--- src/rtl/imem_loader.sv ---
// Byte-stream program loader: packs little-endian words into instruction memory and holds the CPU in reset until loaded.
// Build option LOADER_CHECKSUM_EN adds a trailing checksum word that must match the sum of all written words.
//
// state | meaning
// IDLE  | CPU held in reset, waiting for start_i
// LOAD  | accepting stream bytes, writing one word per 4 bytes
// RUN   | image committed, CPU released
module imem_loader #(
  parameter int DEPTH_WORDS = 256,
  parameter int LEN_W       = 9
) (
  input  logic             clk_i,
  input  logic             rst_i,
  input  logic             start_i,
  input  logic [LEN_W-1:0] len_i,
  input  logic [7:0]       byte_i,
  input  logic             byte_valid_i,
  output logic             byte_ready_o,
  output logic             mem_we_o,
  output logic [31:0]      mem_addr_o,
  output logic [31:0]      mem_wdata_o,
  output logic             cpu_rst_n_o,
  output logic             busy_o,
  output logic             done_o,
  output logic             err_o
);

  typedef enum logic [1:0] {IDLE = 2'd0, LOAD = 2'd1, RUN = 2'd2} state_t;

  localparam logic [LEN_W-1:0] DEPTH_V = LEN_W'(DEPTH_WORDS);
  localparam logic [LEN_W-1:0] ONE_V   = LEN_W'(1);

  state_t           state_q, state_d;
  logic [1:0]       byte_cnt_q, byte_cnt_d;
  logic [LEN_W-1:0] word_idx_q, word_idx_d;
  logic [LEN_W-1:0] len_q, len_d;
  logic [23:0]      part_q, part_d;
  logic             byte_ready_d, mem_we_d, cpu_rst_n_d, busy_d, done_d, err_d;
  logic [31:0]      mem_addr_d, mem_wdata_d;
`ifdef LOADER_CHECKSUM_EN
  logic             ck_phase_q, ck_phase_d;
  logic [31:0]      sum_q, sum_d;
`endif

  logic        accept, word_full, data_word, last_data;
  logic        start_take, len_zero, len_over, fin_ok, fin_bad;
  logic [31:0] full_word;

  assign accept     = byte_ready_o & byte_valid_i;
  assign word_full  = accept && (byte_cnt_q == 2'd3);
  assign full_word  = {byte_i, part_q};
  assign last_data  = (word_idx_q == len_q - ONE_V);
  assign start_take = start_i && (state_q != LOAD);
  assign len_zero   = (len_i == '0);
  assign len_over   = (len_i > DEPTH_V);

`ifdef LOADER_CHECKSUM_EN
  assign data_word = word_full && !ck_phase_q;
  assign fin_ok    = word_full && ck_phase_q && (full_word == sum_q);
  assign fin_bad   = word_full && ck_phase_q && (full_word != sum_q);
`else
  assign data_word = word_full;
  assign fin_ok    = word_full && last_data;
  assign fin_bad   = 1'b0;
`endif

  always_ff @(posedge clk_i or negedge rst_i) begin
    if (!rst_i) begin
      state_q      <= IDLE;
      byte_cnt_q   <= '0;
      word_idx_q   <= '0;
      len_q        <= '0;
      part_q       <= '0;
      byte_ready_o <= 1'b0;
      mem_we_o     <= 1'b0;
      mem_addr_o   <= '0;
      mem_wdata_o  <= '0;
      cpu_rst_n_o  <= 1'b0;
      busy_o       <= 1'b0;
      done_o       <= 1'b0;
      err_o        <= 1'b0;
`ifdef LOADER_CHECKSUM_EN
      ck_phase_q   <= 1'b0;
      sum_q        <= '0;
`endif
    end else begin
      state_q      <= state_d;
      byte_cnt_q   <= byte_cnt_d;
      word_idx_q   <= word_idx_d;
      len_q        <= len_d;
      part_q       <= part_d;
      byte_ready_o <= byte_ready_d;
      mem_we_o     <= mem_we_d;
      mem_addr_o   <= mem_addr_d;
      mem_wdata_o  <= mem_wdata_d;
      cpu_rst_n_o  <= cpu_rst_n_d;
      busy_o       <= busy_d;
      done_o       <= done_d;
      err_o        <= err_d;
`ifdef LOADER_CHECKSUM_EN
      ck_phase_q   <= ck_phase_d;
      sum_q        <= sum_d;
`endif
    end
  end

  always_comb begin
    state_d = state_q;
    case (state_q)
      IDLE, RUN: begin
        if (start_i) begin
          if (len_over)      state_d = IDLE;
          else if (len_zero) state_d = RUN;
          else               state_d = LOAD;
        end
      end
      LOAD: begin
        if (fin_ok)       state_d = RUN;
        else if (fin_bad) state_d = IDLE;
      end
      default: state_d = IDLE;
    endcase
  end

  always_comb begin
    byte_cnt_d  = byte_cnt_q;
    word_idx_d  = word_idx_q;
    len_d       = len_q;
    part_d      = part_q;
    mem_we_d    = 1'b0;
    mem_addr_d  = mem_addr_o;
    mem_wdata_d = mem_wdata_o;
    done_d      = 1'b0;
    err_d       = err_o;
`ifdef LOADER_CHECKSUM_EN
    ck_phase_d  = ck_phase_q;
    sum_d       = sum_q;
`endif

    if (start_take) begin
      if (len_over) begin
        err_d = 1'b1;
      end else begin
        err_d      = 1'b0;
        len_d      = len_i;
        byte_cnt_d = '0;
        word_idx_d = '0;
        part_d     = '0;
        done_d     = len_zero;
`ifdef LOADER_CHECKSUM_EN
        ck_phase_d = 1'b0;
        sum_d      = '0;
`endif
      end
    end

    if (accept) begin
      if (word_full) begin
        byte_cnt_d = '0;
        part_d     = '0;
      end else begin
        byte_cnt_d = byte_cnt_q + 2'd1;
        case (byte_cnt_q)
          2'd0:    part_d[7:0]   = byte_i;
          2'd1:    part_d[15:8]  = byte_i;
          default: part_d[23:16] = byte_i;
        endcase
      end
    end

    if (data_word) begin
      mem_we_d    = 1'b1;
      mem_addr_d  = {{(30-LEN_W){1'b0}}, word_idx_q, 2'b00};
      mem_wdata_d = full_word;
      word_idx_d  = word_idx_q + ONE_V;
`ifdef LOADER_CHECKSUM_EN
      sum_d       = sum_q + full_word;
      if (last_data) ck_phase_d = 1'b1;
`endif
    end

    if (fin_ok)  done_d = 1'b1;
    if (fin_bad) err_d  = 1'b1;

    // Release the CPU only after a full cycle in RUN, so the last write has settled.
    cpu_rst_n_d  = (state_q == RUN) && !start_i;
    byte_ready_d = (state_d == LOAD);
    busy_d       = (state_d == LOAD);
  end

endmodule

--- config.mk ---
export PLATFORM = ihp-sg13g2
export DESIGN_NAME = imem_loader
export DESIGN_NICKNAME = d
export VERILOG_FILES = /design/src/rtl/imem_loader.sv
export SDC_FILE = /design/constraint.sdc
export NUM_CORES = 1
export LEC_CHECK = 0
export ABC_AREA = 1
export BUFFER_PORTS_ARGS = -buffer_cell sg13g2_buf_4
export CAP_MARGIN = 15
export CELL_PAD_IN_SITES_DETAIL_PLACEMENT = 1
export CELL_PAD_IN_SITES_GLOBAL_PLACEMENT = 1
export CORE_ASPECT_RATIO = 1.2
export CORE_MARGIN = 35
export CORE_UTILIZATION = 47
export DETAILED_ROUTE_END_ITERATION = 10
export PLACE_DENSITY = 0.85
export SYNTH_ARGS = -nofsm -noshare
export SYNTH_HDL_FRONTEND = slang
export SYNTH_SLANG_ARGS = --single-unit
--- constraint.sdc ---
create_clock -name clk_i -period 3.4 [get_ports clk_i]
set_clock_uncertainty 0.05 [all_clocks]
set_input_delay 0 -clock clk_i [delete_from_list [all_inputs] [get_ports clk_i]]
set_output_delay 0 -clock clk_i [all_outputs]
set_load 0.05 [all_outputs]
==> out/summary.txt, run 1 <==
status -> finished with violations
failing checks -> max-fanout violations
tapcell count -> 0
register area share after synthesis -> 59.4%
clock root cell -> buf_4
io pins -> 91
sw frac -> 31.8%
largest net degree at the start of global routing -> 17
synthesized cell area -> 0.00750 mm2
clock sinks -> 91
worst r2r src -> state_q[0]$_DFF_PN0_
WL/cell -> 30.9 um
die height -> 208 um
row cnt -> 35
Tot GR Track Use -> 6.00%
gp weighted congestion -> 0.530
Setup crit end kind -> flip-flop
combinational power share -> 33.7%
max-fanout violation count -> 1
Leak -> 382 nW
Hold Path Cell Cnt -> 4
Period minus WS final -> 1.66 ns
Initial Util -> 49.2%
Max stage delay cell, worst path -> dfrbpq_1
Slew HR -> 80.1%
first-pass iteration count of the detailed router -> 4
CP peak stage delay -> 0.24 ns
max-slew violations -> 0
worst-path fanout max -> 8
synth warn -> 1
Hold Path Class -> in -> reg
fin crit share -> 48.7%
Total Nets Final -> 575
crit path from -> state_q[0]$_DFF_PN0_
Post-DP HPWL -> 13700 um
VDD IR max -> 5.27 mV
Hold Slack -> 0.163 ns
Post-Route WL -> 17200 um
Ant. Diodes -> 0
# DRC -> 0
Synth area leader -> dfrbpq_1
max-cap violations -> 0
aggregate global routing overflow -> 0
DR vias/cell -> 5.88
Synth Instances -> 428
Setup crit start kind -> flip-flop
routed via count -> 3277
worst hold start -> len_i[3]
CP arrival -> 1.83 ns
Setup Total Neg Slack -> 0 ns
Pwr per Cell Area -> 473 mW/mm2
Int Pwr -> 0.00301 W
first-pass GRT wire length -> 25500 um
clock slew at reported path FFs -> 0.04 ns
synth-to-layout area growth -> 24.3%
count leader, synth -> dfrbpq_1
sw power -> 0.00140 W
Fin. Hold Viols -> 0
vias in the first global route -> 3415
H-tree levels -> 4
critical path, cell by cell -> nand2_2 -> nor3_2 -> buf_1 -> buf_1 -> buf_1 -> buf_1 -> mux2_1
fmax -> 604 MHz
initial antenna violation count -> 0
postcts setup bufs -> 0
RSZ-0062 raised after global routing -> no
Setup CP Type -> reg -> reg
die area -> 0.0386 mm2
Synth top area share -> 59.4%
setup violators final -> 0
synth cell count leaders -> dfrbpq_1, nand2_1, inv_1, a21oi_1, nor2_1
Placed Cells incl. Taps -> 515
Top FF cell, synth -> dfrbpq_1
core area -> 0.0152 mm2
CTS tree -> done
PnR worst setup slack -> 1.74 ns
share of post-route cells with drive strength above 1 -> 18.5%
worst reg2reg path depth -> 7
CP dominant cell by count -> buf_1
Die X -> 185 um
Non-Filler Instances -> 557
top post-synthesis cells by area -> dfrbpq_1, a21oi_1, mux2_1, nand2_1, o21ai_1
Routed Antenna Nets -> 0
worst slack, placed -> 1.74 ns
CTS buffer count -> 17
Post-CTS Hold Buffers -> 20
design area -> 0.00933 mm2
Clock Power Share -> 14.1%
distinct cell type count after synthesis -> 30
Initial DRC Count -> 130
post_cts resized -> 0
Avg Synthesized Cell Area -> 17.5 um2
Max clock buf depth -> 2
Slew @ Worst Pin -> 0.499 ns
PortBufs -> 67
DP Area -> 0.00858 mm2
insertion delay to the later sink of the worst-skew pair -> 0.34 ns
required time of the critical path -> 3.57 ns
FF+latch count, synth -> 91
Seq pwr share -> 52.2%
## sequential cells by signal (all words and copies together) (netlist names)
name	count
byte_cnt_q	2
word_idx_q	9
mem_addr_o	9
mem_we_o	1
done_o	1
err_o	1
cpu_rst_n_o	1
part_q	24
len_q	9
mem_wdata_o	32
state_q	2
## per-layer routing
| layer | up-vias | GRT usage, % | wire [um] |
|---|---|---|---|
| Metal4 | 0 | 0.0576 | 324 |
| Metal5 | - | 0 | 0 |
| Metal1 | 1700 | - | - |
| Metal3 | 68 | 8.32 | 6530 |
| Metal2 | 1509 | 16.6 | 10400 |
## worst paths after layout
path,slack [ns],end
setup / recovery,1.74,mem_wdata_o[13]$_DFFE_PN0P_
hold / removal,0.16,len_q[3]$_DFFE_PN0P_
setup reg to reg,1.74,mem_wdata_o[13]$_DFFE_PN0P_
hold reg to reg,0.24,err_o$_DFFE_PN0P_
max in group asynchronous,2.18,mem_wdata_o[1]$_DFFE_PN0P_
min in group asynchronous,0.19,state_q[1]$_DFF_PN0_
## per-stage QoR
stage | total power (W) | util (%)
floorplan | 0.00323 | -
finish | 0.00441 | 61.2
global placement | 0.00374 | 56.3
global route | 0.00462 | 61.2
CTS | 0.00445 | 61.2
detailed placement | 0.00381 | 56.3
## cells in the final DEF, fill, tap and decap left out, drive strengths merged
cell type	Yosys	final
nand2	50	50
nor4	2	2
nand2b	4	4
nor3	1	1
dlygate4sd3	0	20
a221oi	7	7
buf	38	120
a22oi	2	2
nand3	28	28
xor2	1	1
mux2	19	19
nand3b	1	1
dfrbpq	91	91
and2	1	1
o21ai	33	33
nor2	47	47
a21o	1	1
nor2b	1	1
and3	1	1
tielo	1	23
nand4	2	2
a21oi	41	41
xnor2	8	8
inv	48	53
## area by class of cell
cell class	instances	area, um2
tie cells	23	167
inverters	48	276
clock buffers	17	392
flip-flops and latches	91	4460
multi-input cells	250	2450
clock inverters	5	27.2
repair buffers	123	1560
fillers	957	5910
## critical path: cells and delay by family, from the launching register on
| kind | cells | cell delay, ns |
|---|---|---|
| buffers and inverters | 4 | 0.80 |
| flip-flops | 1 | 0.24 |
| multiplexers | 1 | 0.20 |
| AND/OR/NAND/NOR | 2 | 0.26 |
## logic make-up (layout without fill, tap and decap cells)
logic type | Yosys count | count (layout) | synth area share [%]
AND/OR/NAND/NOR | 138 | 138 | 15.5
other | 1 | 23 | 0.0968
flip-flops | 91 | 91 | 59.4
multiplexers | 19 | 19 | 4.60
XOR/XNOR | 9 | 9 | 1.74
AO/OA/AOI/OAI | 84 | 84 | 10.8
buffers and inverters | 86 | 193 | 7.86
## power by group through the flow
stage | sequential [W] | combinational [W] | clock [W]
floorplan | 0.00265 | 0.000575 | 0
global placement | 0.00231 | 0.00142 | 0
detailed placement | 0.00232 | 0.00148 | 0
CTS | 0.00231 | 0.00151 | 0.000633
global route | 0.00234 | 0.00161 | 0.000675
finish | 0.00230 | 0.00149 | 0.000623
No activity file was read; power rests on OpenSTA's default activity.
==> inputs of run 2 (changes only) <==
--- a/config.mk
+++ b/config.mk
@@ -12,9 +12,9 @@
 export CELL_PAD_IN_SITES_GLOBAL_PLACEMENT = 1
 export CORE_ASPECT_RATIO = 1.2
 export CORE_MARGIN = 35
-export CORE_UTILIZATION = 47
+export CORE_UTILIZATION = 44
 export DETAILED_ROUTE_END_ITERATION = 10
-export PLACE_DENSITY = 0.85
+export PLACE_DENSITY = 0.8
 export SYNTH_ARGS = -nofsm -noshare
 export SYNTH_HDL_FRONTEND = slang
 export SYNTH_SLANG_ARGS = --single-unit
==> constraint.sdc (replaced) <==
create_clock -name clk_i -period 1.7 [get_ports clk_i]
set_clock_uncertainty 0.05 [all_clocks]
set_input_delay 0 -clock clk_i [delete_from_list [all_inputs] [get_ports clk_i]]
set_output_delay 0 -clock clk_i [all_outputs]
set_load 0.05 [all_outputs]
==> run 2 against run 1 <==
The flow still finishes with violations (max-fanout violations). Sequential power increased by 100%. Core utilization decreased by 2.8 points. Design area increased by 4.2%.
==> out/summary.txt, run 2 (synthesis results as in run 1) <==
worst-path fanout max -> 7 (-1)
max-fanout violation count -> 1 (unchanged)
synth-to-layout area growth -> 29.5%
aggregate global routing overflow -> 0 (unchanged)
sw power -> 0.00290 W (+110%)
Total Nets Final -> 579 (+0.70%)
clock sinks -> 91 (unchanged)
critical path, cell by cell -> nand2_2 -> nor3_2 -> buf_1 -> buf_1 -> buf_1 -> mux2_1
CTS tree -> done
gp weighted congestion -> 0.526 (-0.77%)
Metal3 routed WL -> 6860 um (+5.0%)
combinational power share -> 30.7% (-3.0 points)
status -> finished with violations
fmax -> 654 MHz (+8.3%)
VDD IR max -> 6.58 mV (+25%)
core area -> 0.0166 mm2 (+9.2%)
Period minus WS final -> 1.53 ns (-0.127 ns)
clock root cell -> buf_8
Fin. Hold Viols -> 0 (unchanged)
max-slew violations -> 0 (unchanged)
Clock Power Share -> 21.5% (+7.4 points)
setup violators final -> 0 (unchanged)
Pwr per Cell Area -> 991 mW/mm2 (+110%)
Setup crit start kind -> flip-flop
Non-Filler Instances -> 561 (+0.72%)
first-pass iteration count of the detailed router -> 4 (unchanged)
share of post-route cells with drive strength above 1 -> 18.7% (+0.22 points)
max-cap violations -> 0 (unchanged)
insertion delay to the later sink of the worst-skew pair -> 0.30 ns (-0.04 ns)
Tot GR Track Use -> 5.71% (-0.29 points)
Reg with most FFs -> mem_wdata_o
PortBufs -> 67 (unchanged)
most frequent cells in the layout -> dfrbpq_1, buf_4, inv_1, nand2_1, a21oi_1
Setup crit end kind -> flip-flop
Setup CP Type -> reg -> reg
routed via count -> 3241 (-1.1%)
Max stage delay cell, worst path -> dfrbpq_1
RSZ-0062 raised after global routing -> no
fin crit share -> 89.9% (+41 points)
CP dominant cell by count -> buf_1
Setup Total Neg Slack -> 0 ns (unchanged)
H-tree levels -> 4 (unchanged)
# DRC -> 0 (unchanged)
Post-DP HPWL -> 13300 um (-3.0%)
die height -> 213 um (+2.2%)
largest registers -> mem_wdata_o: 32 flops, part_q: 24 flops
Die X -> 189 um (+2.1%)
CP peak stage delay -> 0.24 ns (about the same)
required time of the critical path -> 1.82 ns (-1.75 ns)
routed length on Metal2 -> 9810 um (-5.2%)
CP top delay family -> buffers and inverters
vias in the first global route -> 3548 (+3.9%)
Routed Antenna Nets -> 0 (unchanged)
leading cell type in the layout, fill and taps excluded -> dfrbpq_1
Ant. Diodes -> 0 (unchanged)
DR vias/cell -> 5.78 (-1.8%)
initial antenna violation count -> 0 (unchanged)
Leak -> 461 nW (+21%)
failing checks -> max-fanout violations
largest net degree at the start of global routing -> 17 (unchanged)
sw frac -> 30.1% (-1.7 points)
CTS buffer count -> 17 (unchanged)
max reg flops -> 32 (unchanged)
Initial Util -> 45.1% (-4.2 points)
CP arrival -> 1.65 ns (-0.18 ns)
first-pass GRT wire length -> 25900 um (+1.4%)
WP buf/inv -> 3 (-1)
Placed Cells incl. Taps -> 519 (+0.78%)
Slew @ Worst Pin -> 0.465 ns (-0.0347 ns)
die area -> 0.0403 mm2 (+4.4%)
io pins -> 91 (unchanged)
Max clock buf depth -> 2 (unchanged)
row cnt -> 37 (+5.7%)
Slew HR -> 81.5% (+1.4 points)
tapcell count -> 0 (unchanged)
clock slew at reported path FFs -> 0.03 ns (about the same)
post_cts resized -> 0 (unchanged)
WL Metal4 -> 332 um (+2.5%)
Int Pwr -> 0.00673 W (+120%)
Hold Path Class -> in -> reg
WL/cell -> 30.3 um (-1.9%)
Post-Route WL -> 17000 um (-1.2%)
Seq pwr share -> 47.9% (-4.3 points)
Initial DRC Count -> 162 (+25%)
run 2: changes by cell type in the layout (fill, tap and decap cells not counted), sizes merged:
cell	previous run	this run
buf	120	124
run 2: cell type report:
type	instances	area [um2]
fill	1013	6930
sequential	91	4460
multi-input combinational	250	2450
timing repair buffer	127	1590
clock buffer	17	749
inverter	48	276
tie	23	167
clock inverter	5	27.2
run 2: power groups by stage:
stage                     combinational, W  sequential (W)  clock [W]
after floorplan                    0.00115         0.00531          0
final                              0.00295         0.00461    0.00207
after global routing               0.00320         0.00469    0.00217
after detailed placement           0.00295         0.00464          0
after CTS                          0.00300         0.00462    0.00210
after global placement             0.00286         0.00461          0
run 2: layer usage:
metal	GRT usage [%]	up-vias	part of all wire, %
Metal1	-	1702	-
Metal2	15.0	1498	58
Metal3	8.40	41	40
Metal4	0.173	0	2.0
Metal5	0	-	0
run 2: path summary, 6_finish.rpt:
kind / from / end / slack [ns] / depth (start not counted)
setup / recovery: state_q[0]$_DFF_PN0_ / mem_wdata_o[1]$_DFFE_PN0P_ / 0.17 / 6
hold / removal: byte_i[3] / part_q[19]$_DFF_PN0_ / 0.21 / 4
setup reg to reg: state_q[0]$_DFF_PN0_ / mem_wdata_o[1]$_DFFE_PN0P_ / 0.17 / 6
hold reg to reg: part_q[19]$_DFF_PN0_ / mem_wdata_o[19]$_DFFE_PN0P_ / 0.25 / 2
max in group asynchronous: rst_i / len_q[5]$_DFFE_PN0P_ / 0.83 / 4
min in group asynchronous: rst_i / mem_wdata_o[18]$_DFFE_PN0P_ / 0.23 / 2
run 2: metrics by stage:
stage               setup slack (ns)  hold slack (ns)  cell area (um2)  total power [W]  util (%)
floorplan                      0.384           0.0470             7660          0.00646         -
global placement               0.311            0.126             8610          0.00747      51.7
detailed placement             0.211            0.130             8610          0.00758      51.7
CTS                            0.149            0.191             9720          0.00972      58.4
global route                  0.0437            0.203             9720           0.0101      58.4
finish                         0.171            0.210             9720          0.00963      58.4
run 2: worst register-to-register path, stage by stage (launching register included):
cell	delay (ns)
dfrbpq_1	0.24
nand2_2	0.13
nor3_2	0.20
buf_1	0.19
buf_1	0.20
buf_1	0.20
mux2_1	0.20
run 2: repair_timing:
action | CTS | global route
hold buffers | 20 | 0
setup buffers | 0 | 0
endpoints found under the hold margin | 53 | 0
==> inputs of run 3 (changes only) <==
--- a/config.mk
+++ b/config.mk
@@ -6,15 +6,15 @@
 export NUM_CORES = 1
 export LEC_CHECK = 0
 export ABC_AREA = 1
-export BUFFER_PORTS_ARGS = -buffer_cell sg13g2_buf_4
 export CAP_MARGIN = 15
 export CELL_PAD_IN_SITES_DETAIL_PLACEMENT = 1
 export CELL_PAD_IN_SITES_GLOBAL_PLACEMENT = 1
 export CORE_ASPECT_RATIO = 1.2
 export CORE_MARGIN = 35
-export CORE_UTILIZATION = 44
+export CORE_UTILIZATION = 49
 export DETAILED_ROUTE_END_ITERATION = 10
-export PLACE_DENSITY = 0.8
+export DONT_BUFFER_PORTS = 1
+export PLACE_DENSITY = 0.79
 export SYNTH_ARGS = -nofsm -noshare
 export SYNTH_HDL_FRONTEND = slang
 export SYNTH_SLANG_ARGS = --single-unit
==> run 3 against run 2 <==
The flow still finishes with violations (max-fanout violations). Fmax is 6.1% higher. Global-route usage is 0.054 points lower. Total power is 15% lower. Worst hold slack worse by 0.091 ns. Clock power is 40% lower. Critical endpoint is now mem_wdata_o[8]$_DFFE_PN0P_. Largest cell class unchanged. Largest power group unchanged. Highest routed layer unchanged.
==> out/summary.txt, run 3 (synthesis results as in run 1) <==
Setup crit start kind -> flip-flop
Post-Route WL -> 15900 um (-6.8%)
max-slew violations -> 0 (unchanged)
WL/cell -> 33.1 um (+9.2%)
required time of the critical path -> 1.87 ns (+0.05 ns)
aggregate global routing overflow -> 0 (unchanged)
leading cell type in the layout, fill and taps excluded -> dfrbpq_1
combinational power share -> 18.3% (-12 points)
tapcell count -> 0 (unchanged)
core area -> 0.0149 mm2 (-10%)
max-fanout violation count -> 2 (+1)
Pwr per Cell Area -> 988 mW/mm2 (-0.32%)
design area -> 0.00832 mm2 (-14%)
DR vias/cell -> 6.12 (+6.0%)
max reg flops -> 32 (unchanged)
most frequent cells in the layout -> dfrbpq_1, inv_1, nand2_1, a21oi_1, nor2_1
VDD IR max -> 8.18 mV (+24%)
CTS tree -> done
Fin. Hold Viols -> 0 (unchanged)
worst slack, placed -> 0.274 ns (+0.0633 ns)
CP arrival -> 1.61 ns (-0.04 ns)
fin crit share -> 84.7% (-5.2 points)
Post-CTS Hold Buffers -> 20 (unchanged)
Initial Util -> 50.3% (+5.2 points)
Setup Total Neg Slack -> 0 ns (unchanged)
clock sinks -> 91 (unchanged)
first-pass iteration count of the detailed router -> 4 (unchanged)
# fillers -> 946 (-6.6%)
PnR worst setup slack -> 0.259 ns (+0.0880 ns)
# DRC -> 0 (unchanged)
Max stage delay cell, worst path -> dfrbpq_1
critical path, cell by cell -> nand2_2 -> nor3_2 -> buf_1 -> buf_1 -> buf_1 -> mux2_1
largest registers -> mem_wdata_o: 32 flops, part_q: 24 flops
Clock Power Share -> 15.2% (-6.3 points)
CP dominant cell by count -> buf_1
Total Nets Final -> 497 (-14%)
worst-path fanout max -> 8 (+1)
share of post-route cells with drive strength above 1 -> 7.93% (-11 points)
sw power -> 0.00268 W (-7.8%)
Period minus WS final -> 1.44 ns (-0.0880 ns)
fmax -> 694 MHz (+6.1%)
Routed Antenna Nets -> 0 (unchanged)
failing checks -> max-fanout violations
Int Pwr -> 0.00554 W (-18%)
CP top delay family -> buffers and inverters
Ant. Diodes -> 0 (unchanged)
Setup crit end kind -> flip-flop
synth-to-layout area growth -> 11.0%
max-cap violations -> 0 (unchanged)
die area -> 0.0376 mm2 (-6.7%)
io pins -> 91 (unchanged)
insertion delay to the later sink of the worst-skew pair -> 0.34 ns (+0.04 ns)
initial antenna violation count -> 0 (unchanged)
Slew HR -> 80.0% (-1.4 points)
WP buf/inv -> 3 (unchanged)
Setup CP Type -> reg -> reg
WL Metal4 -> 68 um (-80%)
gp weighted congestion -> 0.526 (about the same)
Seq pwr share -> 66.6% (+19 points)
H-tree levels -> 4 (unchanged)
Initial DRC Count -> 136 (-16%)
setup violators final -> 0 (unchanged)
DP Area -> 0.00752 mm2 (-13%)
vias in the first global route -> 3150 (-11%)
routed length on Metal2 -> 9280 um (-5.5%)
Post-DP HPWL -> 12000 um (-9.3%)
largest net degree at the start of global routing -> 92 (+75)
Max clock buf depth -> 2 (unchanged)
PortBufs -> 0 (-100%)
Hold Path Class -> in -> reg
CP peak stage delay -> 0.24 ns (about the same)
die height -> 206 um (-3.5%)
Leak -> 416 nW (-9.9%)
CTS buffer count -> 17 (unchanged)
RSZ-0062 raised after global routing -> no
sw frac -> 32.6% (+2.4 points)
Die X -> 183 um (-3.3%)
Metal3 routed WL -> 6510 um (-5.1%)
clock slew at reported path FFs -> 0.04 ns (about the same)
routed via count -> 2933 (-9.5%)
Hold Slack -> 0.118 ns (-0.0914 ns)
first-pass GRT wire length -> 23600 um (-8.7%)
Reg with most FFs -> mem_wdata_o
post_cts resized -> 0 (unchanged)
postcts setup bufs -> 0 (unchanged)
Tot GR Track Use -> 5.66% (-0.054 points)
clock root cell -> buf_4
status -> finished with violations
row cnt -> 35 (-5.4%)
Slew @ Worst Pin -> 0.500 ns (+0.0356 ns)
## run 3: changes by cell type in the layout (fill, tap and decap cells not counted)
cell	delta
buf_4	-66
buf_1	-16
buf_16	-15
buf_8	+15
buf_2	-1
dlygate4sd3_1	+1
## run 3: cell type report
type	count	area (um2)	share of cell area, %
Clock inverter	5	27.2	0.327
Sequential cell	91	4460	53.6
Clock buffer	17	392	4.71
Multi-Input combinational cell	250	2450	29.4
Tie cell	23	167	2.01
Timing Repair Buffer	45	557	6.69
Inverter	48	276	3.31
## run 3: worst min-delay path, stage by stage
cell and delay [ns]:
dlygate4sd3_1 0.38, nand2_1 0.05, o21ai_1 0.04
## run 3: final timing paths
| kind | from | end | slack, ns | depth (start not counted) |
|---|---|---|---|---|
| min | len_i[3] | len_q[3]$_DFFE_PN0P_ | 0.12 | 3 |
| max in group asynchronous | rst_i | word_idx_q[1]$_DFFE_PN0P_ | 1.20 | 2 |
| min reg2reg | part_q[11]$_DFF_PN0_ | part_q[11]$_DFF_PN0_ | 0.25 | 2 |
| min in group asynchronous | rst_i | part_q[19]$_DFF_PN0_ | 0.34 | 2 |
| max reg2reg | state_q[0]$_DFF_PN0_ | mem_wdata_o[8]$_DFFE_PN0P_ | 0.26 | 6 |
| max | state_q[0]$_DFF_PN0_ | mem_wdata_o[8]$_DFFE_PN0P_ | 0.26 | 6 |
## run 3: metrics by stage
| stage | util (%) | power, W | cells |
|---|---|---|---|
| floorplan | - | 0.00646 | 450 |
| global placement | 50.4 | 0.00685 | 435 |
| detailed placement | 50.4 | 0.00695 | 435 |
| CTS | 55.4 | 0.00826 | 477 |
| global route | 55.8 | 0.00862 | 479 |
| finish | 55.8 | 0.00822 | 479 |
## run 3: per-layer routing
metal   track usage [%]  part of all wire [%]  vias up
Metal2             15.1                    59     1371
Metal1                -                     -     1538
Metal4                0                  0.43        0
Metal3             8.27                    41       24
Metal5                0                     0        -
## run 3: power groups by stage
stage	registers (W)	logic (W)	clock network (W)
2_1_floorplan	0.00531	0.00115	0
3_3_place_gp	0.00554	0.00132	0
3_5_place_dp	0.00555	0.00141	0
4_1_cts	0.00553	0.00146	0.00128
5_1_grt	0.00559	0.00169	0.00135
6_report	0.00547	0.00150	0.00125
